[src/rtl/writeback_stage_if.sv]
// Handshake and register-file write bus of the writeback stage.
// The master side offers ALU/MEM results; the slave side is the writeback stage itself.
interface writeback_stage_if #(
    parameter int unsigned registerSize  = 8,
    parameter int unsigned vectorSize    = 4,
    parameter int unsigned selectionBits = 2
);
    logic                                       alu_valid;
    logic                                       alu_ready;
    logic [selectionBits:0]                     alu_dest;
    logic [vectorSize-1:0][registerSize-1:0]    alu_data;

    logic                                       mem_valid;
    logic                                       mem_ready;
    logic [selectionBits:0]                     mem_dest;
    logic [vectorSize-1:0][registerSize-1:0]    mem_data;

    logic                                       regWrEnSc;
    logic                                       regWrEnVec;
    logic [selectionBits:0]                     regToWrite;
    logic [vectorSize-1:0][registerSize-1:0]    dataIn;
    logic [2**(selectionBits+1)-1:0]            pend_mask;

    modport master (
        output alu_valid, alu_dest, alu_data,
        output mem_valid, mem_dest, mem_data,
        input  alu_ready, mem_ready,
        input  regWrEnSc, regWrEnVec, regToWrite, dataIn, pend_mask
    );

    modport slave (
        input  alu_valid, alu_dest, alu_data,
        input  mem_valid, mem_dest, mem_data,
        output alu_ready, mem_ready,
        output regWrEnSc, regWrEnVec, regToWrite, dataIn, pend_mask
    );
endinterface

[src/rtl/writeback_stage.sv]
// Writeback stage: one-entry ALU and MEM slots, oldest-first arbitration onto the
// single register-file write port, plus a pending-destination mask for hazard stalls.
module writeback_stage #(
    parameter int unsigned registerSize  = 8,
    parameter int unsigned vectorSize    = 4,
    parameter int unsigned selectionBits = 2
) (
    input logic               clk,
    input logic               reset,
    writeback_stage_if.slave  bus
);
    localparam int unsigned DestW   = selectionBits + 1;
    localparam int unsigned NumRegs = 2 ** DestW;

    typedef logic [DestW-1:0]                         dest_t;
    typedef logic [vectorSize-1:0][registerSize-1:0]  data_t;

    logic  alu_v_q, alu_v_d;
    dest_t alu_dest_q, alu_dest_d;
    data_t alu_data_q, alu_data_d;

    logic  mem_v_q, mem_v_d;
    dest_t mem_dest_q, mem_dest_d;
    data_t mem_data_q, mem_data_d;

    logic  mem_older_q, mem_older_d;

    logic  wr_valid_q, wr_valid_d;
    dest_t wr_dest_q, wr_dest_d;
    data_t wr_data_q, wr_data_d;

    logic  alu_grant, mem_grant;
    logic  alu_rdy, mem_rdy;
    logic  alu_acc, mem_acc;
    logic [NumRegs-1:0] pend;

    always_comb begin
        alu_grant = alu_v_q && (!mem_v_q || !mem_older_q);
        mem_grant = mem_v_q && (!alu_v_q || mem_older_q);
        // Ready looks only at slot state, never at the incoming valids.
        alu_rdy   = !reset && (!alu_v_q || alu_grant);
        mem_rdy   = !reset && (!mem_v_q || mem_grant);
        alu_acc   = bus.alu_valid && alu_rdy;
        mem_acc   = bus.mem_valid && mem_rdy;
    end

    always_comb begin
        alu_v_d    = alu_v_q;
        alu_dest_d = alu_dest_q;
        alu_data_d = alu_data_q;
        if (alu_grant) begin
            alu_v_d = 1'b0;
        end
        if (alu_acc) begin
            alu_v_d    = 1'b1;
            alu_dest_d = bus.alu_dest;
            alu_data_d = bus.alu_data;
        end

        mem_v_d    = mem_v_q;
        mem_dest_d = mem_dest_q;
        mem_data_d = mem_data_q;
        if (mem_grant) begin
            mem_v_d = 1'b0;
        end
        if (mem_acc) begin
            mem_v_d    = 1'b1;
            mem_dest_d = bus.mem_dest;
            mem_data_d = bus.mem_data;
        end

        // A fresh ALU entry is younger than a MEM entry that stays put; a fresh MEM
        // entry (alone or tied with ALU) is never the older one.
        mem_older_d = mem_older_q;
        if (alu_acc && mem_acc) begin
            mem_older_d = 1'b0;
        end else if (alu_acc) begin
            mem_older_d = mem_v_q && !mem_grant;
        end else if (mem_acc) begin
            mem_older_d = 1'b0;
        end

        wr_valid_d = alu_grant || mem_grant;
        wr_dest_d  = wr_dest_q;
        wr_data_d  = wr_data_q;
        if (alu_grant) begin
            wr_dest_d = alu_dest_q;
            wr_data_d = alu_data_q;
        end else if (mem_grant) begin
            wr_dest_d = mem_dest_q;
            wr_data_d = mem_data_q;
        end
    end

    always_ff @(posedge clk) begin
        if (reset) begin
            alu_v_q     <= 1'b0;
            alu_dest_q  <= '0;
            alu_data_q  <= '0;
            mem_v_q     <= 1'b0;
            mem_dest_q  <= '0;
            mem_data_q  <= '0;
            mem_older_q <= 1'b0;
            wr_valid_q  <= 1'b0;
            wr_dest_q   <= '0;
            wr_data_q   <= '0;
        end else begin
            alu_v_q     <= alu_v_d;
            alu_dest_q  <= alu_dest_d;
            alu_data_q  <= alu_data_d;
            mem_v_q     <= mem_v_d;
            mem_dest_q  <= mem_dest_d;
            mem_data_q  <= mem_data_d;
            mem_older_q <= mem_older_d;
            wr_valid_q  <= wr_valid_d;
            wr_dest_q   <= wr_dest_d;
            wr_data_q   <= wr_data_d;
        end
    end

    always_comb begin
        pend = '0;
        if (alu_v_q) begin
            pend[alu_dest_q] = 1'b1;
        end
        if (mem_v_q) begin
            pend[mem_dest_q] = 1'b1;
        end
        if (wr_valid_q) begin
            pend[wr_dest_q] = 1'b1;
        end
    end

    assign bus.alu_ready  = alu_rdy;
    assign bus.mem_ready  = mem_rdy;
    assign bus.regWrEnSc  = wr_valid_q && wr_dest_q[selectionBits];
    assign bus.regWrEnVec = wr_valid_q && !wr_dest_q[selectionBits];
    assign bus.regToWrite = wr_dest_q;
    assign bus.dataIn     = wr_data_q;
    assign bus.pend_mask  = pend;
endmodule

[src/flat_wrapper.sv]
// flat-port wrapper written by rule: the top's interface ports become plain ports
module writeback_stage_flat 
#(
    parameter int unsigned registerSize  = 8,
    parameter int unsigned vectorSize    = 4,
    parameter int unsigned selectionBits = 2
)
  (clk, reset, bus_alu_valid, bus_alu_dest, bus_alu_data, bus_mem_valid, bus_mem_dest, bus_mem_data, bus_alu_ready, bus_mem_ready, bus_regWrEnSc, bus_regWrEnVec, bus_regToWrite, bus_dataIn, bus_pend_mask);
  writeback_stage_if #(.registerSize(registerSize), .vectorSize(vectorSize), .selectionBits(selectionBits)) bus_i ();
  input logic clk;
  input logic reset;
  input wire logic [$bits(bus_i.alu_valid)-1:0] bus_alu_valid;
  input wire logic [$bits(bus_i.alu_dest)-1:0] bus_alu_dest;
  input wire logic [$bits(bus_i.alu_data)-1:0] bus_alu_data;
  input wire logic [$bits(bus_i.mem_valid)-1:0] bus_mem_valid;
  input wire logic [$bits(bus_i.mem_dest)-1:0] bus_mem_dest;
  input wire logic [$bits(bus_i.mem_data)-1:0] bus_mem_data;
  output wire logic [$bits(bus_i.alu_ready)-1:0] bus_alu_ready;
  output wire logic [$bits(bus_i.mem_ready)-1:0] bus_mem_ready;
  output wire logic [$bits(bus_i.regWrEnSc)-1:0] bus_regWrEnSc;
  output wire logic [$bits(bus_i.regWrEnVec)-1:0] bus_regWrEnVec;
  output wire logic [$bits(bus_i.regToWrite)-1:0] bus_regToWrite;
  output wire logic [$bits(bus_i.dataIn)-1:0] bus_dataIn;
  output wire logic [$bits(bus_i.pend_mask)-1:0] bus_pend_mask;
  assign bus_i.alu_valid = bus_alu_valid;
  assign bus_i.alu_dest = bus_alu_dest;
  assign bus_i.alu_data = bus_alu_data;
  assign bus_i.mem_valid = bus_mem_valid;
  assign bus_i.mem_dest = bus_mem_dest;
  assign bus_i.mem_data = bus_mem_data;
  assign bus_alu_ready = bus_i.alu_ready;
  assign bus_mem_ready = bus_i.mem_ready;
  assign bus_regWrEnSc = bus_i.regWrEnSc;
  assign bus_regWrEnVec = bus_i.regWrEnVec;
  assign bus_regToWrite = bus_i.regToWrite;
  assign bus_dataIn = bus_i.dataIn;
  assign bus_pend_mask = bus_i.pend_mask;
  writeback_stage #(.registerSize(registerSize), .vectorSize(vectorSize), .selectionBits(selectionBits)) u_core (.clk(clk), .reset(reset), .bus(bus_i));
endmodule
[config.mk]
export PLATFORM = asap7
export DESIGN_NAME = writeback_stage_flat
export DESIGN_NICKNAME = d
export VERILOG_FILES = /design/src/rtl/writeback_stage_if.sv /design/src/rtl/writeback_stage.sv /design/src/flat_wrapper.sv
export SDC_FILE = /design/constraint.sdc
export NUM_CORES = 1
export LEC_CHECK = 0
export BUFFER_PORTS_ARGS = -buffer_cell BUFx2_ASAP7_75t_R
export CAP_MARGIN = 0
export CORE_ASPECT_RATIO = 0.9
export CORE_UTILIZATION = 45
export CORNER = TC
export CTS_CLUSTER_SIZE = 14
export DETAILED_ROUTE_END_ITERATION = 8
export PLACE_DENSITY = 0.71
export SYNTH_ARGS = -nofsm -noshare
export SYNTH_HDL_FRONTEND = slang
export SYNTH_SLANG_ARGS = --single-unit
[constraint.sdc]
# times in ps, capacitances in fF
create_clock -name clk -period 320 [get_ports clk]
set_clock_uncertainty 15 [all_clocks]
set_input_delay 64 -clock clk [delete_from_list [all_inputs] [get_ports clk]]
set_output_delay 64 -clock clk [all_outputs]
set_load 2 [all_outputs]
==> results of run 1 <==
## sequential cells by signal, summed over array words and instances, names as in the netlist
signal                 count
u_core.bus.regToWrite      3
u_core.mem_v_q             1
u_core.wr_valid_q          1
u_core.bus.dataIn         32
u_core.alu_v_q             1
u_core.alu_data_q         32
u_core.alu_dest_q          3
u_core.mem_data_q         32
u_core.mem_older_q         1
u_core.mem_dest_q          3
## worst paths after layout
kind | end | slack, ps | cells after the start
worst max register to register | u_core.alu_data_q[18] | 13 | 7
worst max-delay path | bus_pend_mask[0] | -14 | 4
worst min register to register | u_core.bus.dataIn[14] | 48 | 2
worst min-delay path | u_core.mem_data_q[11] | 13 | 3
## repair_timing
| action | CTS | global route |
|---|---|---|
| resized for setup | 18 | 9 |
| setup endpoints to repair | 9 | 10 |
| pin swaps | 7 | 2 |
| hold buffers | 71 | 1 |
| hold endpoints to repair | 71 | 1 |
| cloned | 0 | 0 |
| setup buffers | 15 | 5 |
## where the power goes
group / internal (mW) / leakage [nW] / total (mW) / switching, mW
registers: 0.445 / 25.0 / 0.473 / 0.0278
logic: 0.0991 / 49.7 / 0.188 / 0.0883
clock network: 0.0886 / 2.41 / 0.235 / 0.146
## worst max-delay path, delay by kind of cell, from the launching register on
| kind | cells | cell delay (ps) |
|---|---|---|
| compound gates | 1 | 37 |
| simple gates | 2 | 55 |
| buf+inv | 1 | 17 |
| flops | 1 | 77 |
## per-layer routing
metal	up-vias	track usage (%)	part of all wire [%]
M1	2099	-	-
M2	2712	17.4	37
M3	275	17.0	49
M4	85	3.14	8.9
M5	0	3.16	4.9
M6	0	0	0
M7	-	0	0
## cells in the mapped netlist, drive strengths merged (4+ instances only)
master  instances
AND3            6
AO33            4
AO32           35
OAI21          35
INV            50
NOR3           35
OR4            12
BUF            45
OR2             5
AND2            4
AND4            4
OR3             4
NAND2          66
OA21           38
AO21           38
NOR2            6
DFFHQN        109
## cell type report
type	instances	share of cell area, %
well taps	88	2.88
multi-input cells	295	36.5
inverters	50	2.55
repair buffers	224	19.7
clock inverters	5	1.10
clock buffers	11	1.49
flip-flops and latches	109	35.8
## metrics by stage
stage | worst slack (ps) | area [um^2]
2_1_floorplan | 57.3 | 72.1
3_3_place_gp | 43.0 | 78.9
3_5_place_dp | 36.3 | 78.9
4_1_cts | -16.8 | 88.2
5_1_grt | -23.0 | 89.1
6_report | -14.4 | 89.1
## cells by family after synthesis
family / count (synthesis) / share of synthesized area [%]
AO/OA/AOI/OAI: 153 / 23.5
buffers and inverters: 95 / 11.1
flip-flops: 109 / 44.1
AND/OR/NAND/NOR: 142 / 21.3
==> metrics.md, run 1 <==
| Metric | Value |
|---|---|
| Status | `finished with violations` |
| Violated checks | `negative setup slack` |
| Hold Crit Class | `in2reg` |
| Area Overhead vs Synth | `23.6%` |
| Grt ovf | `0` |
| CP Data Required Time | `241 ps` |
| Post-Place Cells | `approximately 670` |
| Fmax | `2990 MHz` |
| Final hold viol count | `0` |
| First-pass GRT wire length | `2310 um` |
| Crit path capture type | `output port` |
| RR Startpoint | `u_core.mem_v_q` |
| Clock root buffer | `BUFx4` |
| Largest stage delay, worst path | `77 ps` |
| Master of the slowest instance on the critical path | `DFFHQNx2` |
| Layout fillers | `799` |
| I/O pin cnt | `121` |
| Via count | `5171` |
| Die height | `about 14 um` |
| M3 routed WL | `702 um` |
| Clock sinks | `109` |
| Worst-path maximum fanout | `4` |
| Critical path arrival | `approximately 260 ps` |
| Post-Syn Instances | `~500` |
| Final count of negative-setup-slack endpoints | `9` |
| Largest net degree at the start of global routing | `a little over 40` |
| Top FF cell, synth | `DFFHQNx1` |
| Die X | `approximately 15 um` |
| Full die area | `215 um^2` |
| Ys Warns | `1` |
| Worst hold start | `bus_mem_data[11]` |
| Non-filler cells, final | `782` |
| #FFs+latches synth | `109` |
| Most common cell after layout, fill and taps aside | `BUFx2` |
| CTS max path bufs | `2` |
| Clock-pin slew on the worst setup and hold paths | `34 ps` |
| Dpl hpwl | `967 um` |
| Fin crit share | `105%` |
| Worst-Margin Slew | `179 ps` |
| Critical Path Start Type | `flop` |
| Gr usage total | `8.34%` |
| Critical Path Start | `u_core.mem_dest_q[2]` |
| Leak pwr | `approximately 77 nW` |
| Vias in the first global route | `5185` |
| Post-synthesis sequential area ratio | `44.1%` |
| Final Core Density | `56.5%` |
| Wl on M2 | `524 um` |
| RSZ-0062 raised after global routing | `yes` |
| CTS tree | `done` |
| Share of post-route cells with drive strength above 1 | `around half` |
| DR iter-0 viols | `155` |
| Port bufs | `120` |
| CORE AREA | `158 um^2` |
| Hold_ws | `12.7 ps` |
| Net count after synthesis | `573` |
| Critical-path cell list | `AND2x4 > AO33x2 > OR2x2 > BUFx6f` |
| Cell area after synthesis | `about 72 um^2` |
| Post-route DRC violation count | `0` |
| Kind of critical path | `reg2out` |
| Total Negative Setup Slacks | `-107 ps` |
| Avg WL per Cell | `1.82 um` |
| Tmin final | `334 ps` |
| Total Power | `0.895 mW` |
| Nets@finish | `roughly 760` |
| Drt total wl | `1420 um` |
| Max_slew headroom | `between 40% and 50%` |
| Num CTS Buffers | `9` |
| Final WS setup | `-14.4 ps` |
| Most frequent cells in the layout | `BUFx2 (181), DFFHQNx1 (103), NAND2x1 (65)` |
| Maximum VDD drop | `3360 uV` |
| H-tree depth | `3` |
| Synth unique cells | `31` |
| RePlAce Congestion | `0.570` |
| Ys async rst share | `0%` |
| Initial core utilization | `45.7%` |
| Antenna cells | `0` |
| Later-pin clock latency in the skew report | `70 ps` |
| Row count | `44` |
| Yosys top cell by area | `DFFHQNx1` |
| Via density | `around 6.6` |
| Synth Area per Inst | `0.144 um^2` |
| Power density cells | `10000 nW/um^2` |
| Multi-input gate area | `approximately 33 um^2` |
| Seq. cell area | `31.9 um^2` |
| Max-Cap Viols | `0` |
| Detailed Routing Iterations Pass 1 | `4` |
| Post-synth top area share | `44.1%` |
| Final Max Slew Viols | `0` |
| Synth area leaders | `DFFHQNx1 (44%), NAND2x1 (7.9%), NOR3x1 (7.8%)` |
| Routed length on M4 | `approximately 130 um` |
| Routed Antenna Nets | `0` |
(Power assumes the default switching activity.)
==> run 2, diff against run 1 <==
CTS_CLUSTER_DIAMETER = 5   (was default)
RECOVER_POWER = 25   (was default)
TNS_END_PERCENT = 5   (was default)
==> run 2 against run 1 <==
  * The run still ends with negative setup slack unresolved
  * Sequential cell count is the same
  * Via count decreased by 1.0%
  * Clock power is essentially flat
  * Wire length shrank 1.3%
  * Critical path depth unchanged
  * Combinational power is 3% lower
  * Register-to-register slack better by 7 ps
  * Sequential share of layout area increased by 0.34 points
  * Largest power group unchanged
==> metrics.md, run 2 (synthesis results as in run 1) <==
| Metric | Value |
|---|---|
| Status | `finished with violations` |
| Violated checks | `negative setup slack` |
| Reg2reg setup slack | `20 ps` |
| Initial core utilization | `between 40% and 50%` |
| Final WS setup | `-13.6 ps` |
| Most frequent cells in the layout | `BUFx2 (181), DFFHQNx1 (103), NAND2x1 (65)` |
| Die height | `about 14 um` |
| Final hold viol count | `0` |
| CORE AREA | `158 um^2` |
| Kind of critical path | `reg2out` |
| Critical-path cell list | `INVx1 > AO33x2 > OR2x2 > BUFx3` |
| Drt total wl | `about 1400 um` |
| Worst-path maximum fanout | `8` |
| H-tree depth | `3` |
| DR iter-0 viols | `149` |
| I/O pin cnt | `121` |
| RR Startpoint | `u_core.mem_v_q` |
| Power density cells | `10100 nW/um^2` |
| Routed Antenna Nets | `0` |
| Grt ovf | `0` |
| Later-pin clock latency in the skew report | `69 ps` |
| Hold worst-path end | `u_core.mem_data_q[11]` |
| Num CTS Buffers | `9` |
| Total Power | `0.890 mW` |
| Clock sinks | `109` |
| RSZ-0062 raised after global routing | `yes` |
| Avg WL per Cell | `1.82 um` |
| Worst hold start | `bus_mem_data[11]` |
| Routed length on M4 | `122 um` |
| Share of post-route cells with drive strength above 1 | `48.8%` |
| Full die area | `215 um^2` |
| Worst path bufs/invs | `2` |
| Final count of negative-setup-slack endpoints | `10` |
| Fin crit share | `104%` |
| Critical R2R Capture | `u_core.mem_data_q[14]` |
| Critical path arrival | `255 ps` |
| Hold Path Depth | `3` |
| Antenna cells | `0` |
| Worst-Margin Slew | `174 ps` |
| Wl on M2 | `514 um` |
| Via density | `6.61` |
| Max_slew headroom | `45.5%` |
| Hold_ws | `12.7 ps` |
| CTS max path bufs | `2` |
| Crit path capture type | `output port` |
| Tmin final | `334 ps` |
| Die X | `15.3 um` |
| Post-Place Cells | `674` |
| Post-route DRC violation count | `0` |
| Maximum VDD drop | `between 3000 and 4000 uV` |
| RePlAce Congestion | `0.570` |
| Vias in the first global route | `5175` |
| Clock root buffer | `BUFx4` |
| CTS tree | `done` |
| Area Overhead vs Synth | `22.5%` |
| Total Negative Setup Slacks | `-108 ps` |
| Row count | `44` |
| Hold Crit Class | `in2reg` |
| Critical Path Start Type | `flop` |
| Non-filler cells, final | `774` |
| Most common cell after layout, fill and taps aside | `BUFx2` |
| Largest net degree at the start of global routing | `between 40 and 50` |
| DP Area | `a little under 80 um^2` |
| M3 routed WL | `696 um` |
| First-pass GRT wire length | `2300 um` |
| CP Data Required Time | `241 ps` |
| Cells on worst reg2reg path | `5` |
| Largest stage delay, worst path | `around 80 ps` |
| Layout fillers | `803` |
| Fmax | `3000 MHz` |
| Leak pwr | `75.6 nW` |
| Dpl hpwl | `967 um` |
| Max-Cap Viols | `0` |
| Final Max Slew Viols | `0` |
| Final Cell Area | `88.3 um^2` |
| Largest delay share family, worst path | `flip-flops` |
| Clock-pin slew on the worst setup and hold paths | `34 ps` |
| Nets@finish | `between 700 and 800` |
| Via count | `about 5100` |
| Port bufs | `120` |
| Master of the slowest instance on the critical path | `DFFHQNx2` |
| Gr usage total | `roughly 8.3%` |
| Detailed Routing Iterations Pass 1 | `4` |
run 2: cell count changes in the layout (fill, tap and decap cells not counted):
cell,before,now
NOR2x1,3,4
BUFx3,33,27
INVx2,2,4
INVx1,47,45
NOR2x2,3,2
BUFx6f,10,8
run 2: area by class of cell:
class	instances	area, um^2	area share [%]
tap	88	2.57	2.91
inverter	50	2.30	2.61
clock inverter	5	0.977	1.11
timing repair buffer	216	16.7	18.9
multi-input combinational	295	32.5	36.8
clock buffer	11	1.33	1.50
sequential	109	31.9	36.1
run 2: through the flow:
stage          setup slack (ps)  utilization, %
2_1_floorplan              57.3               -
3_3_place_gp               43.0            50.0
3_5_place_dp               36.3            50.0
4_1_cts                   -16.8            55.6
5_1_grt                   -23.0            55.9
6_report                  -13.6            55.9
run 2: timing repair:
| item | 4_1_cts | 5_1_grt |
|---|---|---|
| hold buffers | 71 | 1 |
| gates resized for setup | 20 | 8 |
| setup endpoints to repair | 9 | 10 |
| endpoints found under the hold margin | 71 | 1 |
| pin swaps | 7 | 5 |
| setup buffers | 10 | 2 |
run 2: how the worst max path moves through the flow:
| stage | end | cells past startpoint | start |
|---|---|---|---|
| 6_report | bus_pend_mask[2] | 4 | u_core.mem_dest_q[1] |
| 4_1_cts | bus_pend_mask[2] | 4 | u_core.mem_dest_q[2] |
| 3_3_place_gp | u_core.alu_data_q[14] | 6 | reset |
| 2_1_floorplan | bus_pend_mask[2] | 4 | u_core.bus.regToWrite[2] |
| 3_5_place_dp | u_core.alu_data_q[18] | 6 | reset |
| 5_1_grt | bus_pend_mask[4] | 5 | u_core.bus.regToWrite[2] |
run 2: report_power, final:
| group | switching (mW) | internal [mW] | leakage, nW | total [mW] |
|---|---|---|---|---|
| Combinational | 0.0866 | 0.0965 | 48.2 | 0.183 |
| Sequential | 0.0284 | 0.445 | 25.0 | 0.473 |
| Clock | 0.145 | 0.0885 | 2.41 | 0.234 |
run 2: worst reg2reg max path, stage by stage (launching register included):
cell	delay, ps
DFFHQNx2	75
BUFx6f	27
NOR2x1	19
AO211x2	36
BUFx3	57
OA21x2	61
run 2: per-layer routing:
layer  up-vias  global-route usage, %  share of wire [%]
M7           -                      0                  0
M6           0                      0                  0
M5           0                   3.29                5.0
M4          87                   3.16                8.7
M3         279                   16.9                 50
M2        2669                   17.1                 37
M1        2083                      -                  -
